File: config.mk
export PLATFORM = ihp-sg13g2
export DESIGN_NAME = xgmii_decoder
export DESIGN_NICKNAME = d
export VERILOG_FILES = /design/src/rtl/xgmii_pkg.sv /design/src/rtl/xgmii_ctrl_decode.sv /design/src/rtl/xgmii_decoder.sv
export SDC_FILE = /design/constraint.sdc
export NUM_CORES = 1
export LEC_CHECK = 0
export ABC_AREA = 1
export BUFFER_PORTS_ARGS = -buffer_cell sg13g2_buf_4
export CAP_MARGIN = 5
export CELL_PAD_IN_SITES_DETAIL_PLACEMENT = 1
export CELL_PAD_IN_SITES_GLOBAL_PLACEMENT = 1
export CORE_MARGIN = 20
export CORE_UTILIZATION = 50
export CTS_CLUSTER_SIZE = 7
export DETAILED_ROUTE_END_ITERATION = 8
export GPL_ROUTABILITY_DRIVEN = 0
export PLACE_DENSITY_LB_ADDON = 0.1
export SLEW_MARGIN = 20
export SYNTH_ARGS = -nofsm -noshare
export SYNTH_HDL_FRONTEND = slang
export SYNTH_SLANG_ARGS = --single-unit
File: constraint.sdc
create_clock -name i_clk -period 4.4 [get_ports i_clk]
set_clock_uncertainty 0.05 [all_clocks]
set_input_delay 0.88 -clock i_clk [delete_from_list [all_inputs] [get_ports i_clk]]
set_output_delay 0.88 -clock i_clk [all_outputs]
set_load 0.05 [all_outputs]
File: src/rtl/xgmii_pkg.sv
// rtl/xgmii_pkg.sv - XGMII characters, 10GBASE-R control codes, block types and rx state enum
// Shared definitions for the 64b/66b receive decoder.
package xgmii_pkg;

    // XGMII characters
    localparam logic [7:0] XGMII_IDLE  = 8'h07;
    localparam logic [7:0] XGMII_LPI   = 8'h06;
    localparam logic [7:0] XGMII_START = 8'hFB;
    localparam logic [7:0] XGMII_TERM  = 8'hFD;
    localparam logic [7:0] XGMII_ERROR = 8'hFE;
    localparam logic [7:0] XGMII_SEQ   = 8'h9C;
    localparam logic [7:0] XGMII_SIG   = 8'h5C;
    localparam logic [7:0] XGMII_RES0  = 8'h1C;
    localparam logic [7:0] XGMII_RES1  = 8'h3C;
    localparam logic [7:0] XGMII_RES2  = 8'h7C;
    localparam logic [7:0] XGMII_RES3  = 8'hBC;
    localparam logic [7:0] XGMII_RES4  = 8'hDC;
    localparam logic [7:0] XGMII_RES5  = 8'hF7;

    // 7-bit 10GBASE-R control codes
    localparam logic [6:0] CTRL_IDLE  = 7'h00;
    localparam logic [6:0] CTRL_LPI   = 7'h06;
    localparam logic [6:0] CTRL_ERROR = 7'h1E;
    localparam logic [6:0] CTRL_RES0  = 7'h2D;
    localparam logic [6:0] CTRL_RES1  = 7'h33;
    localparam logic [6:0] CTRL_RES2  = 7'h4B;
    localparam logic [6:0] CTRL_RES3  = 7'h55;
    localparam logic [6:0] CTRL_RES4  = 7'h66;
    localparam logic [6:0] CTRL_RES5  = 7'h78;

    // Sync headers
    localparam logic [1:0] SYNC_DATA = 2'b01;
    localparam logic [1:0] SYNC_CTRL = 2'b10;

    // Block type field values
    localparam logic [7:0] BT_CTRL   = 8'h1E;
    localparam logic [7:0] BT_START0 = 8'h78;
    localparam logic [7:0] BT_START4 = 8'h33;
    localparam logic [7:0] BT_OS0    = 8'h4B;
    localparam logic [7:0] BT_TERM0  = 8'h87;
    localparam logic [7:0] BT_TERM1  = 8'h99;
    localparam logic [7:0] BT_TERM2  = 8'hAA;
    localparam logic [7:0] BT_TERM3  = 8'hB4;
    localparam logic [7:0] BT_TERM4  = 8'hCC;
    localparam logic [7:0] BT_TERM5  = 8'hD2;
    localparam logic [7:0] BT_TERM6  = 8'hE1;
    localparam logic [7:0] BT_TERM7  = 8'hFF;

    typedef enum logic {RX_C, RX_D} rx_state_t;

    // Classification of a received block as seen by the receive FSM
    typedef enum logic [2:0] {BLK_C, BLK_S, BLK_D, BLK_T, BLK_E} blk_class_t;

    // Lane that carries the terminate character for a terminate block type
    function automatic logic [2:0] term_lane(input logic [7:0] blk_type);
        case (blk_type)
            BT_TERM1: term_lane = 3'd1;
            BT_TERM2: term_lane = 3'd2;
            BT_TERM3: term_lane = 3'd3;
            BT_TERM4: term_lane = 3'd4;
            BT_TERM5: term_lane = 3'd5;
            BT_TERM6: term_lane = 3'd6;
            BT_TERM7: term_lane = 3'd7;
            default:  term_lane = 3'd0;
        endcase
    endfunction

endpackage

File: src/rtl/xgmii_ctrl_decode.sv
// rtl/xgmii_ctrl_decode.sv - 7-bit 10GBASE-R control code to XGMII character
// Ports:
//   i_code  7-bit control field of one lane
//   o_char  XGMII control character (FE for unknown codes)
//   o_err   high when i_code is not a known control code
module xgmii_ctrl_decode
    import xgmii_pkg::*;
(
    input  logic [6:0] i_code,
    output logic [7:0] o_char,
    output logic       o_err
);

    always_comb begin
        o_char = XGMII_ERROR;
        o_err  = 1'b0;
        case (i_code)
            CTRL_IDLE:  o_char = XGMII_IDLE;
            CTRL_LPI:   o_char = XGMII_LPI;
            CTRL_ERROR: o_char = XGMII_ERROR;
            CTRL_RES0:  o_char = XGMII_RES0;
            CTRL_RES1:  o_char = XGMII_RES1;
            CTRL_RES2:  o_char = XGMII_RES2;
            CTRL_RES3:  o_char = XGMII_RES3;
            CTRL_RES4:  o_char = XGMII_RES4;
            CTRL_RES5:  o_char = XGMII_RES5;
            default:    o_err  = 1'b1;
        endcase
    end

endmodule

File: src/rtl/xgmii_decoder.sv
// rtl/xgmii_decoder.sv - 10GBASE-R receive 64b/66b block decoder to 32-bit XGMII
// Optional feature macro: XGMII_DECODER_ERR_CNT_EN adds o_err_count.
// Ports:
//   i_clk, i_reset           clock, asynchronous active-high reset
//   i_rx_data/i_rx_hdr       encoded word and sync header (header on first word)
//   i_rx_valid               word valid
//   i_rx_hdr_valid           first word of a block (qualified by i_rx_valid)
//   o_xgmii_rxd/o_xgmii_rxc  decoded lanes 0-3 then lanes 4-7
//   o_xgmii_valid            output word valid
//   o_decode_err             one-cycle pulse per erroneous or dropped block
//   o_err_count              saturating error pulse count (macro only)
module xgmii_decoder
    import xgmii_pkg::*;
#(
    parameter int DATA_WIDTH = 32,
    parameter int CTRL_WIDTH = DATA_WIDTH / 8,
    parameter int HDR_WIDTH  = 2
) (
    input  logic                  i_clk,
    input  logic                  i_reset,
    input  logic [DATA_WIDTH-1:0] i_rx_data,
    input  logic [HDR_WIDTH-1:0]  i_rx_hdr,
    input  logic                  i_rx_valid,
    input  logic                  i_rx_hdr_valid,
    output logic [DATA_WIDTH-1:0] o_xgmii_rxd,
    output logic [CTRL_WIDTH-1:0] o_xgmii_rxc,
    output logic                  o_xgmii_valid,
    output logic                  o_decode_err
`ifdef XGMII_DECODER_ERR_CNT_EN
    ,
    output logic [15:0]           o_err_count
`endif
);

    logic        w0_pending;
    logic [31:0] w0_data;
    logic [1:0]  w0_hdr;
    logic        hi_pending;
    logic [31:0] hi_rxd;
    logic [3:0]  hi_rxc;

    rx_state_t   state_q, state_d;
    blk_class_t  blk_class;
    logic        blk_err;

    logic [63:0] blk;
    logic [7:0]  blk_byte [8];
    logic [7:0]  cf_char [8];
    logic [7:0]  lane_d [8];
    logic        lane_c [8];
    logic [2:0]  term_n;
    logic [31:0] lo_rxd_d, hi_rxd_d;
    logic [3:0]  lo_rxc_d, hi_rxc_d;

    wire hdr_word  = i_rx_valid & i_rx_hdr_valid;
    wire accept_w1 = i_rx_valid & ~i_rx_hdr_valid & w0_pending;
    wire drop_w0   = hdr_word & w0_pending;

    assign blk    = {i_rx_data, w0_data};
    assign term_n = term_lane(blk[7:0]);

    for (genvar n = 0; n < 8; n++) begin : g_lane
        logic [7:0] c_char;
        logic       c_err;

        assign blk_byte[n] = blk[8*n +: 8];

        xgmii_ctrl_decode u_ctrl_decode (
            .i_code (blk[7*n+8 +: 7]),
            .o_char (c_char),
            .o_err  (c_err)
        );

        // An unknown C code only corrupts its own lane, never the block.
        assign cf_char[n] = c_err ? XGMII_ERROR : c_char;
    end

    always_comb begin : decode
        blk_class = BLK_E;
        for (int k = 0; k < 8; k++) begin
            lane_d[k] = XGMII_ERROR;
            lane_c[k] = 1'b1;
        end
        if (w0_hdr == SYNC_DATA) begin
            blk_class = BLK_D;
            for (int k = 0; k < 8; k++) begin
                lane_d[k] = blk_byte[k];
                lane_c[k] = 1'b0;
            end
        end else if (w0_hdr == SYNC_CTRL) begin
            case (blk_byte[0])
                BT_CTRL: begin
                    blk_class = BLK_C;
                    for (int k = 0; k < 8; k++) lane_d[k] = cf_char[k];
                end
                BT_START0: begin
                    blk_class = BLK_S;
                    lane_d[0] = XGMII_START;
                    for (int k = 1; k < 8; k++) begin
                        lane_d[k] = blk_byte[k];
                        lane_c[k] = 1'b0;
                    end
                end
                BT_START4: begin
                    blk_class = BLK_S;
                    for (int k = 0; k < 4; k++) lane_d[k] = cf_char[k];
                    lane_d[4] = XGMII_START;
                    for (int k = 5; k < 8; k++) begin
                        lane_d[k] = blk_byte[k];
                        lane_c[k] = 1'b0;
                    end
                end
                BT_OS0: begin
                    if (blk[35:32] == 4'h0 || blk[35:32] == 4'hF) begin
                        blk_class = BLK_C;
                        lane_d[0] = (blk[35:32] == 4'h0) ? XGMII_SEQ : XGMII_SIG;
                        for (int k = 1; k < 4; k++) begin
                            lane_d[k] = blk_byte[k];
                            lane_c[k] = 1'b0;
                        end
                        for (int k = 4; k < 8; k++) lane_d[k] = cf_char[k];
                    end
                end
                BT_TERM0, BT_TERM1, BT_TERM2, BT_TERM3,
                BT_TERM4, BT_TERM5, BT_TERM6, BT_TERM7: begin
                    blk_class = BLK_T;
                    for (int k = 0; k < 8; k++) begin
                        if (k < int'(term_n)) begin
                            // Lane k comes from byte k+1; k+1 never wraps here.
                            lane_d[k] = blk_byte[3'(k + 1)];
                            lane_c[k] = 1'b0;
                        end else if (k == int'(term_n)) begin
                            lane_d[k] = XGMII_TERM;
                        end else begin
                            lane_d[k] = XGMII_IDLE;
                        end
                    end
                end
                default: ;
            endcase
        end
    end

    always_comb begin : rx_fsm
        state_d = state_q;
        blk_err = 1'b0;
        if (accept_w1) begin
            case (state_q)
                RX_C: begin
                    case (blk_class)
                        BLK_C:   state_d = RX_C;
                        BLK_S:   state_d = RX_D;
                        default: begin blk_err = 1'b1; state_d = RX_C; end
                    endcase
                end
                default: begin
                    case (blk_class)
                        BLK_D:   state_d = RX_D;
                        BLK_T:   state_d = RX_C;
                        default: begin blk_err = 1'b1; state_d = RX_C; end
                    endcase
                end
            endcase
        end
    end

    always_comb begin : pack
        lo_rxd_d = {lane_d[3], lane_d[2], lane_d[1], lane_d[0]};
        hi_rxd_d = {lane_d[7], lane_d[6], lane_d[5], lane_d[4]};
        lo_rxc_d = {lane_c[3], lane_c[2], lane_c[1], lane_c[0]};
        hi_rxc_d = {lane_c[7], lane_c[6], lane_c[5], lane_c[4]};
        if (blk_err) begin
            lo_rxd_d = {4{XGMII_ERROR}};
            hi_rxd_d = {4{XGMII_ERROR}};
            lo_rxc_d = 4'hF;
            hi_rxc_d = 4'hF;
        end
    end

    always_ff @(posedge i_clk or posedge i_reset) begin
        if (i_reset) state_q <= RX_C;
        else         state_q <= state_d;
    end

    always_ff @(posedge i_clk or posedge i_reset) begin
        if (i_reset) begin
            w0_pending    <= 1'b0;
            w0_data       <= '0;
            w0_hdr        <= '0;
            hi_pending    <= 1'b0;
            hi_rxd        <= {4{XGMII_IDLE}};
            hi_rxc        <= 4'hF;
            o_xgmii_rxd   <= {4{XGMII_IDLE}};
            o_xgmii_rxc   <= 4'hF;
            o_xgmii_valid <= 1'b0;
            o_decode_err  <= 1'b0;
        end else begin
            // A drop and a block result can never land on the same cycle.
            o_decode_err <= drop_w0;
            if (hdr_word) begin
                w0_pending <= 1'b1;
                w0_data    <= i_rx_data;
                w0_hdr     <= i_rx_hdr;
            end else if (accept_w1) begin
                w0_pending <= 1'b0;
            end

            // accept_w1 and hi_pending are never both set: W1 needs a W0
            // on the previous valid cycle, which cannot also be a W1.
            if (accept_w1) begin
                o_xgmii_rxd   <= lo_rxd_d;
                o_xgmii_rxc   <= lo_rxc_d;
                o_xgmii_valid <= 1'b1;
                o_decode_err  <= blk_err;
                hi_pending    <= 1'b1;
                hi_rxd        <= hi_rxd_d;
                hi_rxc        <= hi_rxc_d;
            end else if (hi_pending) begin
                o_xgmii_rxd   <= hi_rxd;
                o_xgmii_rxc   <= hi_rxc;
                o_xgmii_valid <= 1'b1;
                hi_pending    <= 1'b0;
            end else begin
                o_xgmii_valid <= 1'b0;
            end
        end
    end

`ifdef XGMII_DECODER_ERR_CNT_EN
    always_ff @(posedge i_clk or posedge i_reset) begin
        if (i_reset)
            o_err_count <= '0;
        else if (o_decode_err && o_err_count != 16'hFFFF)
            o_err_count <= o_err_count + 16'd1;
    end
`endif

endmodule

* After elaboration in Yosys (flattened, before gate mapping) *
Cells that the tools add are included.

cells by class
  order comparisons = 7
  eq/ne operators = 89
  muxes and demuxes = 77
  bitwise operators = 5
  reductions and logical operators = 26

operators by type and width
  cell                  number
  $pmux W8 S8           8
  $pmux W64 S5          1
  $eq A7 B7 Y1 const B  32
  $mux W8               26
  $mux W64              3
  $mux W32              4
  $eq A7 B6 Y1 const B  16
  $reduce_or A9 Y1      8
  $eq A8 B8 Y1 const B  8
  $eq A7 B3 Y1 const B  8
  $eq A7 B5 Y1 const B  8
  $logic_not A7 Y1      8
  $mux W1               22
  $pmux W3 S7           1
  $eq A8 B7 Y1 const B  2
  $mux W4               4
  $eq A3 B3 Y1 const A  4
  $mux W3               4
  $pmux W3 S4           1
  $lt A3 B3 Y1 const A  3
  $pmux W3 S3           1
  $eq A8 B5 Y1 const B  1
  $eq A8 B6 Y1 const B  1
  $reduce_or A8 Y1      1
  other kinds (18)      29

storage, ports and cells
  register bits after elaboration = 111
  output and inout port bits = 38
  logic and storage cells = 215

* Depth between registers and ports, before layout *
Gate-level depths: netlist of the first run.

  depth after elaboration = 13
  depth in mapped cells = 19
  mapped depth without buffers = 16

* Hierarchy *
A second synthesis of the first run with hierarchy kept.

unflattened totals
  cell total of the unflattened synthesis = 1,538
  area total of the unflattened synthesis = 17,563.5 µm²

modules (own cells, without submodules)
  module             times used  cells each  area an instance (µm²)
  xgmii_decoder      1           1,074       13,368.6
  xgmii_ctrl_decode  8           58          524.4

* Least setup slack after synthesis of the first run *
No wires, ideal clock.

  kind = input -> register
  start = input i_rx_data[1]
  end = register hi_rxd[14]
  arrival time = 2,001 ps
  required time = 4,228 ps
  path slack = 2,227 ps
  cell stages on the path = 12
  cell sequence = buf_2 > nor3_1 > nand2_1 > and2_1 > nand2_1 > nand2_2 > nor2_2 > nand2_2 > a21oi_2 > buf_8 > buf_8 > a21oi_1

on the way
  word-level cells in the longest chain between the ends = 12

ends and longest elaborated chain
  element                                                  line                                        source
  start: declaration                                       xgmii_decoder.sv:21                         input logic [DATA_WIDTH-1:0] i_rx_data,
  $eq A4 B4 Y1 / $logic_not A4 Y1 (equally long branches)  xgmii_decoder.sv:114                        if (blk[35:32] == 4'h0 || blk[35:32] == 4'hF) begin
  $logic_or A1 B1 Y1 (*)                                   xgmii_decoder.sv:114
  $mux W3                                                  xgmii_decoder.sv:114
  $pmux W3 S4                                              xgmii_decoder.sv:91                         case (blk_byte[0])
  $mux W3                                                  xgmii_decoder.sv:90                         end else if (w0_hdr == SYNC_CTRL) begin
  $mux W3                                                  xgmii_decoder.sv:84                         if (w0_hdr == SYNC_DATA) begin
  $eq A3 B1 Y1, or another cell as far along               xgmii_decoder.sv:150                        case (blk_class)
  $reduce_or A2 Y1 (no source line)                        n/a
  $mux W1, on equally long branches                        xgmii_decoder.sv:150, xgmii_decoder.sv:157
  $mux W1                                                  xgmii_decoder.sv:148                        case (state_q)
  $mux W1                                                  xgmii_decoder.sv:147                        if (accept_w1) begin
  $mux W32 (*)                                             xgmii_decoder.sv:172                        if (blk_err) begin
  end signal: assignment                                   xgmii_decoder.sv:191                        hi_rxd <= {4{XGMII_IDLE}};
  end signal: assignment                                   xgmii_decoder.sv:216                        hi_rxd <= hi_rxd_d;
  end: declaration                                         xgmii_decoder.sv:39                         logic [31:0] hi_rxd;

Mark *: on every way between the ends. The rest lies on a longest branch, timed or not.
A chain may end at the register's enable or synchronous reset.

* Worst setup path after layout of the first run *
  start = input i_rx_hdr_valid
  end = register o_xgmii_rxc[3]

on the way
  word-level cells in the longest chain between the ends = 6

ends and longest elaborated chain
  element                          line                  source
  start: declaration               xgmii_decoder.sv:24   input logic i_rx_hdr_valid,
  $not A1 Y1 (*)                   xgmii_decoder.sv:56   wire accept_w1 = i_rx_valid & ~i_rx_hdr_valid & w0_pending;
  $and A1 B1 Y1 (*) (2 in series)  xgmii_decoder.sv:56
  $mux W1                          xgmii_decoder.sv:147
  $mux W4                          xgmii_decoder.sv:172
  $mux W4                          xgmii_decoder.sv:210  if (accept_w1) begin
  end signal: assignment           xgmii_decoder.sv:212  o_xgmii_rxc <= lo_rxc_d;
  end signal: assignment           xgmii_decoder.sv:220  o_xgmii_rxc <= hi_rxc;
  end: declaration                 xgmii_decoder.sv:26   output logic [CTRL_WIDTH-1:0] o_xgmii_rxc,

Marked as above.

==> metrics list, run 1 <==
* Finished Cell Area: 0.0166 mm2
- Summed over all layers, the routed wires come to 42300 um.
- TritonCTS built the clock tree.
- After detailed routing, the number of remaining DRC violations is 0.
- Average instance area after synthesis: 11.6 um2
- Inserted Clock Buffers: 17
* Number of max-fanout violations in the final report: 1
* Remaining global-route overflow: 0
* Top-level I/O count: 76
* Pre-CTS worst setup slack: 1.49 ns
- Data on the critical path is required at its endpoint by 4.53 ns.
- Endpoint of the lowest-slack register-to-register path: o_xgmii_rxd[14]
- Synth-to-Final Area Change: 11.4%
- After the first detailed-routing iteration, the DRC count stood at 628.
- The floorplan step defined a die boundary enclosing 0.0453 mm2.
- Cell types with the highest counts after synthesis: nand2_1, nor2_1, inv_1
* Grt Metal3 use: 20.9%
- Cell count after synthesis: 1291
- Count of pins over their slew limit: 0
* Maximum number of pins on one net before global-route repair: 17
* Final HPWL from detailed placement: 34500 um
- Cell taking the most area after synthesis: dfrbpq_1
- Post-place instance area: 0.0159 mm2
- CTS hold repair buffers: 0
* Combined global-route utilization of all metal layers: 12.5%
- Antenna violations before repair: 0
* Cell area power density: 188 mW/mm2
* Reg2reg start: w0_data[1]
* Outcome: finished, violations left
- The number of antenna diodes in the final layout is 0.
* Clock-pin slew of the registers on the worst-case setup and hold paths: 0.03 ns
- Timing would allow up to 374 MHz.
- The synthesized design devotes to its leading area cell type 36.4% of total area.
- The via count of the first global-routing pass came to 9098.
* Warnings, synthesis: 1
* Number of detailed-routing iterations run before antenna repair: 4
- Data arrives at the worst endpoint at 2.81 ns.
* Cell depth of the worst flop-to-flop path: 16
* Setup Crit Path Kind: input port to flip-flop
- Fin crit share: 60.7%
* Worst-margin pin slew: 0.568 ns
* Capturing element type of the critical path: flip-flop
- For hold timing, the worst endpoint is hi_rxd[2].
- Setup repair after global routing left no endpoint under its margin.
* Number of endpoints failing setup at the final stage: 0
* Width of the die: 213 um
- The worst hold path passes through 2 cells.
* Layer carrying the most global-route usage: Metal2
- Most common cell in the netlist: nand2_1
* Number of core rows: 44
- After synthesis, the netlist uses 32 different library cells.
- After clock tree synthesis, the setup repair step added 0 buffers.
* Total of cells resized after clock tree synthesis: 0
* Max-cap violations: 0
* Non-filler instance count after layout: 1384
* Normalized max-slew margin: 77.3%
- Global-route wire length before repair: 63900 um
- Primary flip-flop cell chosen by synthesis mapping: dfrbpq_1
* Proportion of layout cells with a drive suffix above 1: 8.67%
* Top cells by area, synth: dfrbpq_1, nand2_1, nor2_1, a21oi_1, o21ai_1
- The number of endpoints with negative hold slack in the final report was 0.
- Effective utilization at floorplan: 52.1%
- Mapped Nets: 1329
- Global Route Metal2 Usage: 30.1%
- The detail route stage leaves a number of antenna-violating nets equal to 0.
- Tap insertion was completed with 0 tapcells.
- Static power due to leakage: 682 nW
- The checks that failed: fanout limit.
- IR analysis of the VDD net gives a maximum drop of 10800 uV.
- Fin nets: 1423
* Worst hold path type: flip-flop to flip-flop
- Dividing the detail-routed wire length by the instance count gives 30.6 um.
* Inst Count DP: 1366
* Floorplan core area: 0.0287 mm2
* Clock period minus worst slack: 2.67 ns
* Min-delay src: hi_rxd[2]
- Maximum clock insertion buffer count: 2
- After synthesis, flip-flops and latches occupy 36.4% of the total area.
- Clock latency on the worst-skew pair: 0.30 ns
* Clock sink total: 111
* Post-synthesis register bit count: 111
- Maximum fanout encountered on the critical timing path: 8
* Metal4 Resource Use GR: 0%
- The die is 213 um tall.
- After routing, the total negative slack on setup checks comes to 0 ns.
- The root buffer cell chosen for the clock tree is buf_8.
- Mapped cell area: 0.0149 mm2
* Startpoint class of the critical path: input port
* Post-DR vias/cell: 6.54
- Across all register-to-register paths, the minimum setup slack is 1.82 ns.
* Number of buffer cells added on primary ports: 75
- The H-tree was split into 4 levels.
- The routed layout has 9048 vias.
- Setup slack on the critical path of the routed design comes to 1.73 ns.
## critical path, stage by stage
cell,delay [ns]
buf_4,0.07
nand3b_1,0.08
buf_1,0.19
buf_1,0.23
buf_1,0.19
inv_1,0.17
nor2_1,0.21
inv_1,0.18
nand2_1,0.14
inv_4,0.04
buf_1,0.14
buf_1,0.16
nand3_1,0.06
nand2_1,0.06
## kinds of logic (layout without fill, tap and decap cells)
group                  Yosys count  count (layout)  share of synthesized area [%]
AO/OA/AOI/OAI                  225             225                           14.2
buffers and inverters          221             314                           10.1
flip-flops                     111             111                           36.4
multiplexers                     1               1                          0.122
AND/OR/NAND/NOR                733             733                           39.2
## power breakdown
part           total (W)  switching (W)  internal (W)
sequential       0.00163      0.0000895       0.00154
clock           0.000845       0.000299      0.000546
combinational   0.000650       0.000434      0.000216
total            0.00313       0.000822       0.00230
## sequential cells by signal, summed over array words and instances, names as in the netlist
signal         flops
hi_rxd            32
o_xgmii_rxd       32
w0_data           32
hi_rxc             4
o_xgmii_rxc        4
w0_hdr             2
hi_pending         1
o_decode_err       1
o_xgmii_valid      1
state_q            1
w0_pending         1
## worst max path at each step
stage,endpoint,startpoint,slack (ns)
after floorplan,hi_pending,i_reset,1.36
after global routing,o_xgmii_rxd[17],i_rx_hdr_valid,1.58
after CTS,o_xgmii_rxc[3],i_rx_hdr_valid,1.78
final,o_xgmii_rxc[3],i_rx_hdr_valid,1.73
after detailed placement,o_xgmii_rxc[3],i_rx_hdr_valid,1.49
after global placement,hi_rxd[31],i_rx_data[1],1.62
## area by class of cell
cell class	count	area [um2]
fillers	2170	12000
multi-input cells	959	7990
flip-flops and latches	111	5440
repair buffers	157	1680
inverters	139	769
clock buffers	17	749
clock inverters	1	5.44
## metrics by stage
step                total power (W)  hold WS, ns  utilization [%]
floorplan                   0.00203        0.216                -
global placement            0.00227        0.228             55.4
detailed placement          0.00228        0.235             55.4
CTS                         0.00313        0.245             58.0
global route                0.00323        0.264             58.0
finish                      0.00313        0.246             58.0
## cell usage in the layout (no fill, tap or decap), types with 2 or more instances in the layout
cell / n
a21o_1: 4
a21oi_1: 97
a22oi_1: 29
and2_1: 5
and3_1: 4
buf_1: 82
buf_16: 16
buf_4: 75
dfrbpq_1: 111
inv_1: 135
inv_2: 4
nand2_1: 349
nand2_2: 10
nand2b_1: 18
nand3_1: 80
nand3b_1: 4
nand4_1: 17
nor2_1: 161
nor2_2: 9
nor2b_1: 27
nor3_1: 37
nor3_2: 2
nor4_1: 5
o21ai_1: 94
or2_1: 2
## per-layer routing
layer   wire length, um  part of all wire (%)
Metal2            20300                    48
Metal3            20000                    47
Metal4             1790                   4.2
Metal5              204                  0.48
No activity file was read; power rests on OpenSTA's default activity.
==> run 2: changes to the inputs <==
--- a/config.mk
+++ b/config.mk
@@ -11,7 +11,7 @@
 export CELL_PAD_IN_SITES_DETAIL_PLACEMENT = 1
 export CELL_PAD_IN_SITES_GLOBAL_PLACEMENT = 1
 export CORE_MARGIN = 20
-export CORE_UTILIZATION = 50
+export CORE_UTILIZATION = 42
 export CTS_CLUSTER_SIZE = 7
 export DETAILED_ROUTE_END_ITERATION = 8
 export GPL_ROUTABILITY_DRIVEN = 0
==> constraint.sdc (replaced) <==
create_clock -name i_clk -period 2.4 [get_ports i_clk]
set_clock_uncertainty 0.05 [all_clocks]
set_input_delay 0.48 -clock i_clk [delete_from_list [all_inputs] [get_ports i_clk]]
set_output_delay 0.48 -clock i_clk [all_outputs]
set_load 0.05 [all_outputs]
==> run 2 against run 1 <==
The run still ends with fanout limit unresolved. Sequential share of layout area shrank 0.37 points. Clock-buffer cell count is the same. Final area grew 1.1%. Setup slack worse by 1.5 ns. First-iteration DRC count shrank 12%. Power up 84%. Die area increased by 15%. Hold slack worse by 0.0029 ns. Critical path depth up 2. Via count is 0.53% lower. Combinational power up 86%. Critical path type is now flip-flop to flip-flop. Largest cell class unchanged.
==> metrics list, run 2 (same netlist as run 1, synthesis figures left out) <==
- Min-delay src: o_xgmii_rxd[16]
* Vertical die dimension: 229 um (+7.4%)
* Most frequent cells in the layout: nand2_1, nor2_1, inv_1
* Combined global-route utilization of all metal layers: 11.6% (-0.93 points)
- The number of tap instances was 0 (unchanged).
- Setup repair after global routing missed its margin: no
- The wire length of the first global-routing pass is 67900 um (+6.3%).
* Worst hold path type: flip-flop to flip-flop
- Routed wire per std cell: 31.9 um (+4.2%)
* DRC violation count after routing: 0 (unchanged)
* Post-route core utilization: 48.3% (-9.8 points)
- The via count normalized by instance count is 6.41 (-2.0%).
- Antenna violations before repair: 0 (unchanged)
- TritonCTS built the clock tree.
- The top-level I/O count came to 76 (unchanged).
- Depth of the CTS H-tree: 4 (unchanged)
- Max stage delay on crit path: 0.21 ns (-0.02 ns)
- Worst-margin pin slew: 0.363 ns (-0.205 ns)
- Number of endpoints failing setup at the final stage: 0 (unchanged)
- The count of hold-fix buffers inserted at cts was 0 (unchanged).
* Fin nets: 1444 (+1.5%)
* Fin crit share: 90.6%
- The full die area came to 0.0522 mm2 (+15%).
- Cell depth of the worst flop-to-flop path: 16 (unchanged)
- CP delay by family, top: simple AND/OR/NAND/NOR gates
- The maximum net fanout on the critical path is 6 (-2).
* Maximum clock insertion buffer count: 2 (unchanged)
* Critical Path, Cell by Cell: inv_1 -> nand2_1 -> nor2_1 -> nand2_2 -> nand2_1 -> nor2_2 -> nand3_1 -> nor2b_2 -> nor2_2 -> buf_1 -> buf_1 -> nand2_1 -> a21oi_1 -> nand2_1 -> nand2_1 -> a21oi_1
- The worst register-to-register path begins at w0_data[2].
- STA classifies the critical path endpoint as a flip-flop.
- Number of buffer cells added on primary ports: 75 (unchanged)
- The share of layout cells above drive strength 1 is 9.25% (+0.58 points).
- Origin of the worst setup path: w0_data[2]
- The width of the die was 229 um (+7.4%).
* Static power due to leakage: 1060 nW (+55%)
* Violated checks: fanout limit
- The number of CTS-inserted buffers is 17 (unchanged).
- Commonest non-fill, non-tap cell in the layout: nand2_1
- Cell mode on critical path: nand2_1
* Crit path required time: 2.53 ns (-2.00 ns)
* Remaining global-route overflow: 0 (unchanged)
- Number of detailed-routing iterations run before antenna repair: 5 (+1)
- The clock-pin slew reported for the worst setup and hold paths after clock tree synthesis is 0.03 ns (about the same).
- The critical path arrival is 2.30 ns (-0.51 ns).
* Clock latency on the worst-skew pair: 0.31 ns (about the same)
- The sum of buffers and inverters on the critical path was 3 (-6).
- The depth of the worst hold-timing path is 2 (unchanged).
* Normalized max-slew margin: 85.5% (+8.2 points)
- Clock period minus worst slack: 2.17 ns
* Startpoint class of the critical path: flip-flop
- Effective utilization at floorplan: 42.8% (-9.3 points)
- The post-cts sizing count came to 0 (unchanged).
- In the final layout, the registers with the most flip-flops are hi_rxd (32), o_xgmii_rxd (32), w0_data (32).
- The number of max-fanout violations in the final report was 1 (unchanged).
- The number of setup buffers added after CTS was 0 (unchanged).
- Maximum number of pins on one net before global-route repair: 17 (unchanged)
- Achievable Freq: 460 MHz
- Max-cap violations: 0 (unchanged)
- The count of nets left with antenna violations after detail routing was 0 (unchanged).
- Relative to the synthesized area, the layout overhead comes to 12.7%.
- Post-detailed-routing wire length: 44800 um (+5.7%)
- Levels on crit path: 16 (+2)
- Clock sink total: 111 (unchanged)
- The final max-slew violation count was 0 (unchanged).
* Worst voltage drop across the vdd grid: 15600 uV (+45%)
- Number of global-route vias before repair: 9440 (+3.8%)
- The cell count after placement came to 1387 (+1.5%).
* Number of hold violations in the final report: 0 (unchanged)
- Non-filler instance count after layout: 1405 (+1.5%)
- Number of core rows: 49 (+11%)
- Critical path's slowest cell: dfrbpq_1
- The detailed placer's ending HPWL is 37100 um (+7.4%).
* Total inserted antenna cells: 0 (unchanged)
* Post-Route Setup TNS: 0 ns (unchanged)
- Setup Crit Path Kind: flip-flop to flip-flop
- The total via count after detailed routing came to 9000 (-0.53%).
* Outcome: finished, violations left
- The tree is rooted in a buf_8.
- The core footprint is 0.0349 mm2 (+22%).
- Cell area power density: 342 mW/mm2 (+82%)
- Number of DRC violations after detailed-routing iteration 0: 550 (-12%)
[run 2: through the flow]
step | hold slack [ns] | area, um2 | power (W) | setup slack [ns]
after detailed placement | 0.236 | 16100 | 0.00421 | 0.218
after CTS | 0.246 | 16800 | 0.00578 | 0.307
final | 0.243 | 16800 | 0.00575 | 0.225
after global routing | 0.265 | 16800 | 0.00597 | 0.0942
after floorplan | 0.216 | 14900 | 0.00372 | 0.627
after global placement | 0.230 | 16100 | 0.00419 | 0.184
[run 2: report_power, final]
part	switching (W)	total [W]	internal, W
clock network	0.000556	0.00156	0.00100
logic	0.000807	0.00121	0.000401
registers	0.000160	0.00298	0.00282
total	0.00152	0.00575	0.00423
[run 2: layout make-up]
class                           instances  area [um2]
Fill cell                            2672       18000
Multi-Input combinational cell        959        7990
Sequential cell                       111        5440
Timing Repair Buffer                  178        1870
Inverter                              139         771
Clock buffer                           17         749
Clock inverter                          1        5.44
[run 2: layer usage]
layer,GRT usage (%),wire [um],up-vias
Metal4,0.110,1410,4
Metal1,-,-,4453
Metal3,20.0,22100,219
Metal5,0,18,-
Metal2,26.8,21300,4324
[run 2: worst reg2reg max path, stage delays in order, from the launching register on]
cell	delay [ns]
dfrbpq_1	0.21
inv_1	0.10
nand2_1	0.08
nor2_1	0.16
nand2_2	0.18
nand2_1	0.08
nor2_2	0.06
nand3_1	0.12
nor2b_2	0.12
nor2_2	0.09
buf_1	0.19
buf_1	0.20
nand2_1	0.16
a21oi_1	0.10
nand2_1	0.07
nand2_1	0.04
a21oi_1	0.05
[run 2: final timing paths]
kind	slack (ns)	endpoint
min in group asynchronous	0.45	hi_rxd[22]
hold reg to reg	0.24	o_xgmii_rxd[16]
setup / recovery	0.23	hi_rxd[15]
hold / removal	0.24	o_xgmii_rxd[16]
max in group asynchronous	1.19	w0_pending
setup reg to reg	0.23	hi_rxd[15]
==> run 3: changes to the inputs <==
--- a/config.mk
+++ b/config.mk
@@ -16,6 +16,7 @@
 export DETAILED_ROUTE_END_ITERATION = 8
 export GPL_ROUTABILITY_DRIVEN = 0
 export PLACE_DENSITY_LB_ADDON = 0.1
+export REMOVE_ABC_BUFFERS = 1
 export SLEW_MARGIN = 20
 export SYNTH_ARGS = -nofsm -noshare
 export SYNTH_HDL_FRONTEND = slang
==> run 3 against run 2 <==
The run still ends with fanout limit unresolved. Register-to-register slack better by 0.05 ns. Setup slack gained 0.045 ns. Combinational power about the same. Power decreased by 0.51%. Non-clock buffer count decreased by 6. Clock power hardly changed. Wire length is 2.3% lower. First-iteration DRC count fell by 19%.
==> metrics list, run 3 (same netlist as run 1, synthesis figures left out) <==
- The flow ran to the end, but the final reports show violations.
- The checks that failed: fanout limit.
* Cell mode on critical path: nor2_2
- Max-cap violations: 0 (unchanged)
- The post-cts sizing count came to 0 (unchanged).
* Pre-CTS worst setup slack: 0.229 ns (+0.0109 ns)
* CTS hold repair buffers: 0 (unchanged)
- The delay of the slowest cell on the worst path was 0.27 ns (+0.06 ns).
* Die area: 0.0522 mm2 (unchanged)
- The final critical-path setup slack was 0.271 ns (+0.0455 ns).
* Fin crit share: 88.7% (-1.9 points)
- Number of buffer cells added on primary ports: 75 (unchanged)
* Normalized max-slew margin: 84.7% (-0.84 points)
- The number of endpoints with negative hold slack in the final report was 0 (unchanged).
- Post-DR vias/cell: 6.38 (-0.37%)
- The global routing stage identified its most utilized layer as Metal2.
* Total inserted antenna cells: 0 (unchanged)
- TritonCTS clock tree: done
- Maximum clock insertion buffer count: 2 (unchanged)
* Worst voltage drop across the vdd grid: 10000 uV (-36%)
- Count of fill cells added during filler insertion: 2656 (-0.60%)
* Endpoint of the lowest-slack register-to-register path: hi_rxd[4]
- Maximum fanout encountered on the critical timing path: 6 (unchanged)
- Vertical die dimension: 229 um (unchanged)
- Relative to the synthesized area, the layout overhead comes to 12.3%.
- Final HPWL from detailed placement: 35300 um (-4.7%)
- Setup repair after global routing left no endpoint under its margin.
* Startpoint class of the critical path: flip-flop
* Critical Path, Cell by Cell: inv_2 -> nor2_2 -> nand3_1 -> nor2_1 -> nor2_2 -> nand3_1 -> nor2b_2 -> nor2_2 -> buf_1 -> nand2_2 -> nor2_2 -> nand3_1 -> nand2_1 -> a21oi_1
- Setup Crit Path Kind: flip-flop to flip-flop
- The number of max-fanout violations in the final report came to 1 (unchanged).
- The depth of the worst hold-timing path was 2 (unchanged).
* Critical path's slowest cell: dfrbpq_1
* Static power due to leakage: 1060 nW (+0.35%)
* Depth of the CTS H-tree: 4 (unchanged)
* Routed wire per std cell: 31.3 um (-1.9%)
- Combined global-route utilization of all metal layers: 11.2% (-0.34 points)
- The pin count of the biggest net entering global routing was 17 (unchanged).
- Number of global-route vias before repair: 9284 (-1.7%)
* Achievable Freq: 470 MHz (+2.1%)
- The slew of the pin with the lowest slew margin is 0.384 ns (+0.0211 ns).
* Remaining global-route overflow: 0 (unchanged)
- The number of CTS-inserted buffers is 17 (unchanged).
- Post-route core utilization: 48.1% (-0.18 points)
- The wire length of the first global-routing pass is 66000 um (-2.8%).
- Crit path required time: 2.52 ns (about the same)
- The Metal4 track utilization from global routing is 0.457% (+0.35 points).
* Fin nets: 1438 (-0.42%)
- The critical path arrival was 2.25 ns (-0.05 ns).
- Clock period minus worst slack: 2.13 ns (-0.0455 ns)
- The initial core utilization is 42.8% (unchanged).
- Cell area power density: 341 mW/mm2 (-0.14%)
- Number of detailed-routing iterations run before antenna repair: 5 (unchanged)
* Remaining antenna violation count after routing: 0 (unchanged)
- Grt Metal3 use: 18.9% (-1.1 points)
- The min-delay analysis places its worst path in the category flip-flop to flip-flop.
* Top-level I/O count: 76 (unchanged)
- Min-Delay Endpoint: o_xgmii_rxd[10]
* Number of endpoints failing setup at the final stage: 0 (unchanged)
* Global Route Metal2 Usage: 26.3% (-0.51 points)
- The flop-to-flop setup slack was 0.27 ns (+0.05 ns).
* Non-filler instance count after layout: 1399 (-0.43%)
- Min-delay src: o_xgmii_rxd[10]
- Leaving out fill and tap cells, the most frequent cell in the layout is nand2_1.
- Floorplan core area: 0.0349 mm2 (unchanged)
* Inst Count DP: 1381 (-0.43%)
- The number of setup buffers added after CTS is 0 (unchanged).
* Cell depth of the worst flop-to-flop path: 14 (-2)
* Number of well taps: 0 (unchanged)
* Clock latency on the worst-skew pair: 0.31 ns (about the same)
- Post-detailed-routing wire length: 43700 um (-2.3%)
- Leaving out fill and tap cells, the most frequent cells in the layout are nand2_1, nor2_1, inv_1.
* Count of pins over their slew limit: 0 (unchanged)
- Number of core rows: 49 (unchanged)
- Clock root buffer: buf_8
* Clock-pin slew of the registers on the worst-case setup and hold paths: 0.03 ns (about the same)
- The accumulated negative setup slack is 0 ns (unchanged).
- The total via count after detailed routing was 8928 (-0.80%).
- The width of the die is 229 um (unchanged).
- The first-iteration detailed-routing DRC count was 448 (-19%).
- In this run the critical register-to-register path is launched from w0_data[7].
- Proportion of layout cells with a drive suffix above 1: 9.15% (-0.10 points)
* Clock sink total: 111 (unchanged)
- Leading registers by flop count: hi_rxd (32), o_xgmii_rxd (32), w0_data (32)
* DRC violation count after routing: 0 (unchanged)
* Antenna violations before repair: 0 (unchanged)
- The worst setup path is captured at a flip-flop.
## run 3: cell count changes in the layout (fill, tap and decap cells not counted)
cell / before / now
buf_1: 94 / 89
buf_8: 2 / 1
inv_2: 5 / 4
inv_1: 134 / 135
## run 3: final cells by class
class | count | area [um2] | share of cell area (%)
multi-input combinational | 959 | 7990 | 47.7
sequential | 111 | 5440 | 32.4
timing repair buffer | 172 | 1810 | 10.8
inverter | 139 | 769 | 4.59
clock buffer | 17 | 749 | 4.47
clock inverter | 1 | 5.44 | 0.0325
## run 3: worst max-delay path by stage
stage / startpoint / end / slack [ns]
CTS: w0_data[7] / hi_rxd[13] / 0.32
detailed placement: i_rx_data[1] / hi_rxd[13] / 0.23
floorplan: i_rx_hdr_valid / o_xgmii_rxd[9] / -1.77
global placement: i_rx_data[1] / hi_rxd[13] / 0.20
finish: w0_data[7] / hi_rxd[4] / 0.27
global route: w0_data[7] / hi_rxd[13] / 0.12
## run 3: metrics by stage
stage	total power, W	cell area, um2	hold WS, ns
4_1_cts	0.00575	16800	0.244
3_5_place_dp	0.00418	16000	0.234
2_1_floorplan	0.00368	14200	0.216
6_report	0.00572	16800	0.241
5_1_grt	0.00595	16800	0.259
3_3_place_gp	0.00417	16000	0.233
## run 3: layer usage
layer / routed length [um] / part of all wire [%] / up-vias
Metal4: 1890 / 4.3 / 15
Metal2: 21000 / 48 / 4231
Metal1: - / - / 4450
Metal3: 20700 / 47 / 232
Metal5: 146 / 0.33 / -
## run 3: worst max-delay path: cells and delay by family (launching register included)
kind            cells  cell delay [ns]
compound gates      1             0.07
buf+inv             2             0.27
flops               1             0.27
simple gates       11             1.32
## run 3: report_power, final
group	switching, W	internal [W]	total, W
Clock	0.000550	0.00100	0.00155
Combinational	0.000790	0.000400	0.00119
Sequential	0.000154	0.00282	0.00298
